<file path="config.mk">
export PLATFORM = ihp-sg13g2
export DESIGN_NAME = speles_kontrolieris
export DESIGN_NICKNAME = d
export VERILOG_FILES = /design/src/rtl/speles_kontrolieris.sv
export SDC_FILE = /design/constraint.sdc
export NUM_CORES = 1
export LEC_CHECK = 0
export CAP_MARGIN = 0
export CORE_MARGIN = 24
export CORE_UTILIZATION = 30
export DETAILED_ROUTE_END_ITERATION = 10
export DONT_BUFFER_PORTS = 1
export PLACE_DENSITY = 0.4
export RECOVER_POWER = 100
export SLEW_MARGIN = 20
export SYNTH_ARGS = -nofsm -noshare
export SYNTH_HDL_FRONTEND = slang
export SYNTH_SLANG_ARGS = --single-unit
</file>
<file path="constraint.sdc">
create_clock -name clk -period 2.3 [get_ports clk]
set_clock_uncertainty 0.1 [all_clocks]
set_input_delay 0.115 -clock clk [delete_from_list [all_inputs] [get_ports clk]]
set_output_delay 0.115 -clock clk [all_outputs]
set_load 0.005 [all_outputs]
</file>
<file path="src/rtl/speles_kontrolieris.sv">
`default_nettype none
// ============================================================================
// Module      : speles_kontrolieris
// Description : Round controller for the binary number game. Draws a
//               pseudo-random 4-bit target each round, waits for a player
//               submit or a timeout, scores the comparator result and
//               tracks rounds until the game is over.
// Ports       : clk, rst          - clock, synchronous active-high reset
//               start, submit     - level inputs, rising edge acts once
//               guess_sw [0:3]    - player switches, bit 0 is MSB
//               match             - comparator result for num_1/num_2
//               num_1, num_2      - registered target / latched guess
//               round_active      - high while a round is being played
//               hit/miss/timeout  - round result, held during RESULT
//               score, round_no   - rounds won / current round (1-based)
//               game_over         - high once all rounds are played
// Revision    : 1.0 - initial release
// ============================================================================
module speles_kontrolieris #(
    parameter int         ROUND_TICKS  = 100_000_000,
    parameter int         RESULT_TICKS = 50_000_000,
    parameter int         ROUNDS       = 10,
    parameter logic [7:0] LFSR_SEED    = 8'hA5
) (
    input  logic       clk,
    input  logic       rst,
    input  logic       start,
    input  logic       submit,
    input  logic [0:3] guess_sw,
    input  logic       match,
    output logic [0:3] num_1,
    output logic [0:3] num_2,
    output logic       round_active,
    output logic       hit,
    output logic       miss,
    output logic       timeout,
    output logic [7:0] score,
    output logic [7:0] round_no,
    output logic       game_over
);

    // One down-counter serves both the round window and the result hold.
    localparam int c_TIMER_MAX = (ROUND_TICKS > RESULT_TICKS) ? ROUND_TICKS : RESULT_TICKS;
    localparam int c_TIMER_W   = $clog2(c_TIMER_MAX + 1);

    typedef enum logic [2:0] {
        S_IDLE   = 3'd0,
        S_NEW    = 3'd1,
        S_PLAY   = 3'd2,
        S_CHECK  = 3'd3,
        S_RESULT = 3'd4,
        S_DONE   = 3'd5
    } state_t;

    state_t                 r_state;
    logic [7:0]             r_lfsr;
    logic                   r_start_q;
    logic                   r_submit_q;
    logic [0:3]             r_num1;
    logic [0:3]             r_num2;
    logic [7:0]             r_score;
    logic [7:0]             r_round;
    logic [c_TIMER_W-1:0]   r_timer;
    logic                   r_hit;
    logic                   r_miss;
    logic                   r_timeout;

    state_t                 w_state_n;
    logic [0:3]             w_num1_n;
    logic [0:3]             w_num2_n;
    logic [7:0]             w_score_n;
    logic [7:0]             w_round_n;
    logic [c_TIMER_W-1:0]   w_timer_n;
    logic                   w_hit_n;
    logic                   w_miss_n;
    logic                   w_timeout_n;

    logic                   w_start_edge;
    logic                   w_submit_edge;
    logic                   w_lfsr_fb;
    logic [0:3]             w_cand;
    logic [0:3]             w_target;

    assign w_start_edge  = start & ~r_start_q;
    assign w_submit_edge = submit & ~r_submit_q;

    // Taps for x^8 + x^6 + x^5 + x^4 + 1
    assign w_lfsr_fb = r_lfsr[7] ^ r_lfsr[5] ^ r_lfsr[4] ^ r_lfsr[3];

    // lfsr[3] lands in num_1[0] (MSB). Flipping the value LSB on a repeat
    // guarantees consecutive targets differ.
    assign w_cand   = r_lfsr[3:0];
    assign w_target = (w_cand == r_num1) ? (w_cand ^ 4'b0001) : w_cand;

    always_ff @(posedge clk) begin
        if (rst) begin
            r_state    <= S_IDLE;
            r_lfsr     <= LFSR_SEED;
            r_start_q  <= 1'b0;
            r_submit_q <= 1'b0;
            r_num1     <= 4'h0;
            r_num2     <= 4'hF;
            r_score    <= 8'd0;
            r_round    <= 8'd0;
            r_timer    <= '0;
            r_hit      <= 1'b0;
            r_miss     <= 1'b0;
            r_timeout  <= 1'b0;
        end else begin
            r_state    <= w_state_n;
            r_lfsr     <= {r_lfsr[6:0], w_lfsr_fb};
            r_start_q  <= start;
            r_submit_q <= submit;
            r_num1     <= w_num1_n;
            r_num2     <= w_num2_n;
            r_score    <= w_score_n;
            r_round    <= w_round_n;
            r_timer    <= w_timer_n;
            r_hit      <= w_hit_n;
            r_miss     <= w_miss_n;
            r_timeout  <= w_timeout_n;
        end
    end

    always_comb begin
        w_state_n   = r_state;
        w_num1_n    = r_num1;
        w_num2_n    = r_num2;
        w_score_n   = r_score;
        w_round_n   = r_round;
        w_timer_n   = r_timer;
        w_hit_n     = r_hit;
        w_miss_n    = r_miss;
        w_timeout_n = r_timeout;

        case (r_state)
            S_IDLE, S_DONE: begin
                if (w_start_edge) begin
                    w_score_n = 8'd0;
                    w_round_n = 8'd0;
                    w_state_n = S_NEW;
                end
            end
            S_NEW: begin
                w_num1_n  = w_target;
                // Inverted guess cannot match, so PLAY never sees a stale hit.
                w_num2_n  = ~w_target;
                w_round_n = r_round + 8'd1;
                w_timer_n = c_TIMER_W'(ROUND_TICKS - 1);
                w_state_n = S_PLAY;
            end
            S_PLAY: begin
                // Submit wins over an expiring timer in the same cycle.
                if (w_submit_edge) begin
                    w_num2_n  = guess_sw;
                    w_state_n = S_CHECK;
                end else if (r_timer == '0) begin
                    w_miss_n    = 1'b1;
                    w_timeout_n = 1'b1;
                    w_timer_n   = c_TIMER_W'(RESULT_TICKS - 1);
                    w_state_n   = S_RESULT;
                end else begin
                    w_timer_n = r_timer - 1'b1;
                end
            end
            S_CHECK: begin
                w_timer_n = c_TIMER_W'(RESULT_TICKS - 1);
                w_state_n = S_RESULT;
                if (match) begin
                    w_score_n = r_score + 8'd1;
                    w_hit_n   = 1'b1;
                end else begin
                    w_miss_n  = 1'b1;
                end
            end
            S_RESULT: begin
                if (r_timer == '0) begin
                    w_hit_n     = 1'b0;
                    w_miss_n    = 1'b0;
                    w_timeout_n = 1'b0;
                    w_state_n   = (r_round == 8'(ROUNDS)) ? S_DONE : S_NEW;
                end else begin
                    w_timer_n = r_timer - 1'b1;
                end
            end
            default: begin
                w_state_n = S_IDLE;
            end
        endcase
    end

    assign num_1        = r_num1;
    assign num_2        = r_num2;
    assign round_active = (r_state == S_PLAY);
    assign hit          = r_hit;
    assign miss         = r_miss;
    assign timeout      = r_timeout;
    assign score        = r_score;
    assign round_no     = r_round;
    assign game_over    = (r_state == S_DONE);

endmodule
`default_nettype wire

</file>
==> results of run 1 <==
[worst max-delay path, delay by kind of cell (launching register included)]
kind,cells,cell delay (ns)
simple gates,5,1.02
flops,1,0.22
buf+inv,1,0.19
compound gates,1,0.15
[final timing paths]
path | endpoint | cells past startpoint
max | r_timer[2] | 7
min | r_state[0] | 4
max reg2reg | r_timer[2] | 7
min reg2reg | r_lfsr[1] | 1
[cell usage after synthesis, drive strengths merged, types with 12 or more instances]
library cell,instances,share of area [%]
dfrbpq,67,50
a21oi,41,5.7
nand2,39,4.4
nor2,36,4.0
o21ai,34,4.7
nor3,25,3.7
buf,19,2.2
inv,19,1.6
nand2b,17,2.4
nor2b,17,2.4
a21o,12,2.3
and2,12,1.7
[flip-flops by register name, summed over array words and instances (netlist names)]
register	flops
r_timer	27
hit	1
num_1	4
miss	1
r_start_q	1
score	8
num_2	4
r_submit_q	1
timeout	1
r_lfsr	8
round_no	8
r_state	3
[where the power goes]
group          total [mW]  switching, mW  internal [mW]
Clock                1.50          0.440           1.06
Combinational        1.19          0.752          0.434
Sequential           2.02          0.134           1.88
[placed cells by master (no fill, tap or decap), types with 6 or more instances in the layout]
| cell type | instances |
|---|---|
| dfrbpq_1 | 67 |
| tiehi | 67 |
| a21oi_1 | 41 |
| nand2_1 | 39 |
| nor2_1 | 36 |
| o21ai_1 | 34 |
| inv_1 | 32 |
| buf_1 | 25 |
| nor3_1 | 23 |
| nor2b_1 | 17 |
| nand2b_1 | 17 |
| buf_16 | 16 |
| a21o_1 | 12 |
| and2_1 | 12 |
| nand3_1 | 10 |
| xnor2_1 | 10 |
| dlygate4sd3_1 | 10 |
| a221oi_1 | 9 |
| and4_1 | 7 |
| or2_1 | 7 |
| a22oi_1 | 7 |
| nor4_1 | 6 |
[per-stage QoR]
stage | hold WS [ns] | worst slack, ns | total power [mW]
finish | 0.0261 | 0.466 | 4.70
global route | 0.0299 | 0.304 | 4.99
CTS | 0.0198 | 0.496 | 4.76
detailed placement | 0.0956 | 0.539 | 3.21
global placement | 0.0997 | 0.505 | 3.22
floorplan | 0.105 | 0.889 | 2.87
[what timing repair did]
action | 4_1_cts | 5_1_grt
hold endpoints to repair | 58 | 0
setup endpoints to repair | 0 | 0
hold buffers | 10 | 0
[final cells by class]
class                   instances  area, um2  share of cell area [%]
clock buffers                  17        749                    9.31
multi-input cells             310       3010                    37.4
repair buffers                 35        345                    4.28
clock inverters                13       70.8                   0.879
tie cells                      67        486                    6.04
inverters                      19        103                    1.28
flip-flops and latches         67       3280                    40.8
[layer usage]
layer | wire, um | GRT usage, %
Metal2 | 7100 | 11.4
Metal5 | 0 | 0
Metal3 | 6610 | 8.70
Metal4 | 93 | 0
[logic make-up after synthesis]
family,Yosys count
AND/OR/NAND/NOR,190
AO/OA/AOI/OAI,103
flip-flops,67
buffers and inverters,38
XOR/XNOR,14
multiplexers,3
other,1
==> impl_metrics.yaml, run 1 <==
floorplan:
  die_h_um: 196
  taps: 0
  die-area_um2: 38400
  start_util_pct: 30.9
  dieWidth_um: 196
  core_um2: 21200
  io_pins: 38
  rows: 38
worst_setup_path:
  crit_arrival_ns: 1.88
  critPathMaxFanout: 8
  cpMostUsedCell: "and4_1"
  start_kind: "register"
  path_cells: "nor3_2, and4_1, a21o_1, nand2_1, buf_1, and4_1, nor4_1"
  cp-end-kind: "register"
  critical_path_class: "register to register"
  required_ns: 2.35
  cp_slowest_cell: "nand2_1"
  timing.critical_path.from: "r_timer[0]"
  r2r_slack_ns: 0.47
  r2r-start: "r_timer[0]"
  max_stage_delay_ns: 0.28
routing:
  wirelength_um: 13800
  drc: 0
  vias_per_cell: 5.75
  drt_pass1_iterations: 4
  drt_iter0_markers: 116
  ant_nets: 0
  vias: 3035
  post_drt_wl_per_cell_um: 26.1
hold_path:
  hp-start: "submit"
  worstHoldPathType: "input port to register"
layout:
  antenna_cells: 0
  finish.instance_area_um2: 8050
  final_nets: 526
  fin_util_pct: 37.9
  drive_above_1_share_pct: 3.98
  area_growth_pct: 22.8
  instances_no_fill: 528
  fillCellCount: 1373
sta:
  drv_slew: 0
  fin_crit_sh_pct: 79.7
  tightest_slew_ns: 0.509
  timing_hold_violations_final: 0
  rsz0062_at_grt: "no"
  maxSlewHeadroom_pct: 79.7
  drv_fanout: 1
  period_needed_ns: 1.83
  fmax_mhz: 545
  setup_tns_ns: 0
  setup_violations: 0
placed_design:
  hpwl_um: 9730
  gp_congestion: 0.479
  io_buffers: 0
  dp.cells: 480
  dpl_cell_area_um2: 7020
synthesis:
  ys_warn_count: 1
  synth_comb_area_leader: "simple AND/OR/NAND/NOR gates"
  synth-simple-area-share_pct: 26.3
  synth-seq-cells: 67
  synth_seq_area_share_pct: 50.1
  muxShareOfSynthArea_pct: 0.830
  synth_ff_type: "dfrbpq_1"
  synth_xor_area_share_pct: 3.10
  netlist_area_um2: 6560
  avgSynthCellArea_um2: 15.8
  synth_cell_type_count: 32
  synth-compound-area-share_pct: 15.9
  synth_cells: 416
clocking:
  clk_latency_ns: 0.30
  cts_buffers: 17
  post-cts-setup-buffers: 0
  cts_resized: 0
  cts_max_level: 4
  cts_tree: "done"
  cts-root-buf: "buf_8"
  clock_path_buffers: 2
  clkTransAtPathRegs_ns: 0.03
  clock_sinks: 67
global_routing:
  grt_pass1_wl_um: 21200
  first_global_vias: 3167
  antenna_found_initial: 0
  grt_max_degree: 53
  grt_util_all_layers_pct: 4.95
  overflow: 0
power:
  p_leak_nw: 858
  power.density_nw_per_um2: 584
  peakVddDrop_v: 0.0124
status:
  status: "finished, violations left"
  violations: "max-fanout violations"
run:
  timing.max_cap.violations: 0
Note: power is estimated with default switching activity, not from simulation.
==> run 2, diff against run 1 <==
==> constraint.sdc (replaced) <==
create_clock -name clk -period 1.7 [get_ports clk]
set_clock_uncertainty 0.1 [all_clocks]
set_input_delay 0.085 -clock clk [delete_from_list [all_inputs] [get_ports clk]]
set_output_delay 0.085 -clock clk [all_outputs]
set_load 0.005 [all_outputs]
==> run 2 against run 1 <==
The run still ends with max-fanout violations unresolved. Final cell count rose by 3.8%. Via count rose by 2.8%. Hold slack got worse by 0.013 ns. Critical path depth rose by 1. Wire length rose by 2.7%. Maximum frequency rose by 18%. Cell area rose by 2.2%. Highest routed layer unchanged.
==> impl_metrics.yaml, run 2 (synthesis gave the netlist of run 1 again) <==
sta:
  fin_crit_sh_pct: 91.3
  drv_slew: 0
  setup_violations: 0
  rsz0062_at_grt: "no"
  timing_hold_violations_final: 0
  period_needed_ns: 1.55
  whs_ns: 0.0131
  setup_tns_ns: 0
  tightest_slew_ns: 0.425
  drv_fanout: 1
  fmax_mhz: 644
  maxSlewHeadroom_pct: 83.1
placed_design:
  hpwl_um: 10200
  dpl_cell_area_um2: 7170
  io_buffers: 0
  gp_congestion: 0.484
routing:
  post_drt_wl_per_cell_um: 25.9
  vias_per_cell: 5.70
  vias: 3121
  wl_metal2_um: 7320
  ant_nets: 0
  drt_iter0_markers: 204
  drc: 0
  wl_metal3_um: 6660
  wl_metal4_um: 203
  drt_pass1_iterations: 4
  wirelength_um: 14200
status:
  status: "finished, violations left"
  violations: "max-fanout violations"
layout:
  finish.instance_area_um2: 8230
  final_nets: 546
  fin_util_pct: 38.7
  top_register: "r_timer"
  antenna_cells: 0
  area_growth_pct: 25.5
  drive_above_1_share_pct: 4.93
  mostFrequentLayoutCells: "dfrbpq_1, tiehi, a21oi_1, buf_1, nand2_1"
  largest_reg_flops: 27
worst_setup_path:
  critPathMaxFanout: 6
  r2r-start: "r_timer[8]"
  r2r_slack_ns: 0.15
  cp-end-kind: "register"
  start_kind: "register"
  crit_arrival_ns: 1.61
  required_ns: 1.76
  critical_path_class: "register to register"
  rr_worst_depth: 8
  worst_r2r_endpoint: "r_timer[21]"
clocking:
  cts_max_level: 4
  cts_tree: "done"
  clk_latency_ns: 0.30
  clkTransAtPathRegs_ns: 0.03
  cts_buffers: 17
  clock_path_buffers: 2
  cts-root-buf: "buf_8"
  clock_sinks: 67
global_routing:
  use_metal3_pct: 8.97
  grt_pass1_wl_um: 22000
  grtUsagemetal2_pct: 11.8
  antenna_found_initial: 0
  grt_busiest_layer: "Metal2"
  grt_util_all_layers_pct: 5.12
  first_global_vias: 3336
  overflow: 0
  grt_max_degree: 53
  grt_use_metal4_pct: 0
floorplan:
  taps: 0
  io_pins: 38
  core_um2: 21200
  start_util_pct: 30.9
  rows: 38
  die-area_um2: 38400
  dieWidth_um: 196
  die_h_um: 196
run:
  timing.max_cap.violations: 0
power:
  peakVddDrop_v: 0.00899
  power.density_nw_per_um2: 791
  p_leak_nw: 848
hold_path:
  worstHoldPathType: "input port to register"
  hp-start: "submit"
  hold_end: "r_state[0]"
  worst_hold_path.num_cells: 4
[run 2: cell count changes in the layout (fill, tap and decap cells not counted)]
cell and delta:
and2_1 -1, and2_2 +1, buf_1 +16, buf_2 +2
buf_4 +1, buf_8 +1, nand2_1 -1, nand2_2 +1
[run 2: per-layer routing]
layer	part of all wire (%)	vias to the layer above
Metal1	-	1692
Metal2	52	1392
Metal3	47	37
Metal4	1.4	0
Metal5	0	-
[run 2: worst max-delay path, stage by stage, from the launching register on]
cell and delay [ns]:
dfrbpq_1 0.21, nor4_2 0.23, buf_1 0.12, nand4_1 0.13, buf_1 0.16, nor3_1 0.19, nand2b_1 0.12, a21oi_1 0.06
nor3_1 0.11
[run 2: report_power, final]
group,switching (mW),internal (mW),total [mW]
Combinational,1.07,0.687,1.75
Clock,0.599,1.43,2.03
Sequential,0.179,2.55,2.73
[run 2: cell type report]
cell class | instances | area (um2)
clock buffer | 17 | 749
clock inverter | 13 | 70.8
fill | 1374 | 13000
inverter | 19 | 103
multi-input combinational | 310 | 3020
sequential | 67 | 3280
tie | 67 | 486
timing repair buffer | 55 | 517
[run 2: worst max path at each step]
stage                    start     endpoint  depth (start not counted)
floorplan           r_timer[0]  r_timer[23]                          6
global placement    r_timer[6]   r_timer[1]                          7
detailed placement  r_timer[6]   r_timer[1]                          7
CTS                        rst    r_start_q                          3
global route        r_timer[0]  r_timer[18]                          7
finish              r_timer[8]  r_timer[21]                          8
[run 2: metrics by stage]
stage / worst slack [ns] / total power [mW] / cells
2_1_floorplan: 0.289 / 3.88 / 482
3_5_place_dp: 0.0894 / 4.47 / 498
4_1_cts: 0.0217 / 6.57 / 538
6_report: 0.148 / 6.51 / 548
5_1_grt: 0.0146 / 6.91 / 548
3_3_place_gp: 0.107 / 4.47 / 498
[run 2: repair_timing]
item,in CTS,in global routing
resized for setup,0,2
setup endpoints to repair,0,13
hold buffers,10,0
endpoints found under the hold margin,58,0
setup buffers,0,2
==> run 3, diff against run 2 <==
--- a/config.mk
+++ b/config.mk
@@ -5,12 +5,13 @@
 export SDC_FILE = /design/constraint.sdc
 export NUM_CORES = 1
 export LEC_CHECK = 0
+export ABC_AREA = 1
 export CAP_MARGIN = 0
 export CORE_MARGIN = 24
-export CORE_UTILIZATION = 30
+export CORE_UTILIZATION = 62
 export DETAILED_ROUTE_END_ITERATION = 10
 export DONT_BUFFER_PORTS = 1
-export PLACE_DENSITY = 0.4
+export PLACE_DENSITY = 0.77
 export RECOVER_POWER = 100
 export SLEW_MARGIN = 20
 export SYNTH_ARGS = -nofsm -noshare
==> run 3 against run 2 <==
The run still ends with max-fanout violations unresolved. Global-route usage is 2.1 points higher. Register-to-register slack lost 0.07 ns. Clock power fell by 41%. Synthesized cell count grew 8.7%. Cell area down 3.9%. Wire length shrank 14%. Combinational power is essentially flat.
==> impl_metrics.yaml, run 3 <==
worst_setup_path:
  max_stage_delay_ns: 0.21
  critical_path_class: "register to register"
  cp_slowest_cell: "dfrbpq_1"
  r2r_slack_ns: 0.08
  critPathTopFamily: "simple AND/OR/NAND/NOR gates"
  cp-end-kind: "register"
  path_cells: "nor2_2, nand4_1, nor3_2, nand4_1, nor3_2, nor2b_2, buf_4, inv_8, buf_4, nand2_1, a21oi_1"
  required_ns: 1.80
  crit_arrival_ns: 1.72
  start_kind: "register"
  critPathMaxFanout: 8
  worst-path-buf-inv: 3
synthesis:
  netlist_area_um2: 6640
  synth.area.top_cells: "dfrbpq_1, nand2_1, a21oi_1"
  synth_cells: 452
  synth_area_leader_cell: "dfrbpq_1"
  synth-seq-cells: 67
  synth_common_cells: "dfrbpq_1, nand2_1, inv_1, nor2_1, a21oi_1"
  avgSynthCellArea_um2: 14.7
  yosysMostFrequentCell: "dfrbpq_1"
  ys_warn_count: 1
  synth_ff_type: "dfrbpq_1"
  synth_cell_type_count: 29
  synth_top_area_share_pct: 49.4
  synth_seq_area_share_pct: 49.4
routing:
  ant_nets: 0
  drc: 0
  post_drt_wl_per_cell_um: 20.8
  drt_iter0_markers: 211
  wirelength_um: 12200
  vias: 3280
  drt_pass1_iterations: 4
  vias_per_cell: 5.59
sta:
  setup_violations: 0
  setup_ws_ns: 0.0810
  timing_hold_violations_final: 0
  drv_slew: 0
  fin_crit_sh_pct: 95.2
  maxSlewHeadroom_pct: 87.5
  drv_fanout: 1
  whs_ns: 0.162
  rsz0062_at_grt: "yes"
  tightest_slew_ns: 0.314
  fmax_mhz: 618
  period_needed_ns: 1.62
placed_design:
  io_buffers: 0
  gp_congestion: 0.467
  pre_cts_slack_ns: -0.0339
  hpwl_um: 8860
clocking:
  cts_tree: "done"
  cts_buffers: 17
  clock_path_buffers: 2
  clk_latency_ns: 0.33
  clkTransAtPathRegs_ns: 0.03
  cts-root-buf: "buf_4"
  cts_max_level: 4
  clock_sinks: 67
power:
  finalPower_mw: 5.74
  power.density_nw_per_um2: 726
  peakVddDrop_v: 0.0127
  p_leak_nw: 179
layout:
  top_register: "r_timer"
  fillCellCount: 450
  seq_area_um2: 3280
  drive_above_1_share_pct: 8.69
  mostFrequentLayoutCells: "inv_1, dfrbpq_1, tiehi, nand2_1, nor2_1"
  multiInputGateArea_um2: 2830
  largest_reg_flops: 27
  antenna_cells: 0
  final_nets: 585
  area_growth_pct: 19.2
  layout_commonest_cell: "inv_1"
floorplan:
  die_h_um: 151
  core_um2: 10100
  dieWidth_um: 151
  io_pins: 38
  die-area_um2: 22900
  rows: 26
  taps: 0
  start_util_pct: 65.5
global_routing:
  first_global_vias: 3173
  antenna_found_initial: 0
  grt_pass1_wl_um: 19400
  overflow: 0
  grt_util_all_layers_pct: 7.20
  grt_max_degree: 41
status:
  status: "finished, violations left"
  violations: "max-fanout violations"
hold_path:
  worstHoldPathType: "input port to register"
run:
  timing.max_cap.violations: 0
[run 3: final cells by class]
class	instances	share of cell area (%)
flip-flops and latches	67	41.5
multi-input cells	311	35.8
repair buffers	52	6.42
tie cells	67	6.15
clock buffers	17	4.95
inverters	60	4.33
clock inverters	13	0.894
[run 3: where the power goes]
part / switching [mW] / internal (mW)
Sequential: 0.198 / 2.58
Clock: 0.454 / 0.731
Combinational: 1.09 / 0.693
[run 3: worst paths after layout]
path / cells after the start / endpoint / start
hold / removal: 3 / r_submit_q / submit
setup / recovery: 11 / r_timer[23] / r_timer[0]
setup reg to reg: 11 / r_timer[23] / r_timer[0]
hold reg to reg: 1 / r_lfsr[7] / r_lfsr[6]
[run 3: cells by family (layout without fill, tap and decap cells)]
logic type | Yosys count | in the layout | synth area share [%]
buf+inv | 73 | 142 | 8.28
other cells | 1 | 67 | 0.109
flops | 67 | 67 | 49.4
xor+xnor | 14 | 14 | 3.06
compound gates | 105 | 105 | 15.1
simple gates | 192 | 192 | 24.1
[run 3: timing repair]
action	in CTS	in global routing
gates resized for setup	1	10
setup endpoints to repair	1	16
endpoints found under the hold margin	47	0
pin swaps	0	2
hold buffers	9	0
setup buffers	0	6
[run 3: tightest hold or removal path, cell delays in order]
cell and delay, ns:
dlygate4sd3_1 0.37, inv_1 0.06, nor2_1 0.04
[run 3: metal layers]
layer,GRT usage (%),routed length [um]
Metal2,19.0,6630
Metal3,10.6,5010
Metal4,0.0966,558
Metal5,0,27
[run 3: through the flow]
| stage | setup TNS (ns) | cell area (um2) | std cells | util, % |
|---|---|---|---|---|
| final | 0 | 7910 | 587 | 78.0 |
| after global routing | -0.173 | 7910 | 587 | 78.0 |
| after global placement | 0 | 7170 | 535 | 70.6 |
| after detailed placement | -0.0339 | 7170 | 535 | 70.6 |
| after CTS | 0 | 7780 | 574 | 76.7 |
| after floorplan | 0 | 7120 | 518 | - |
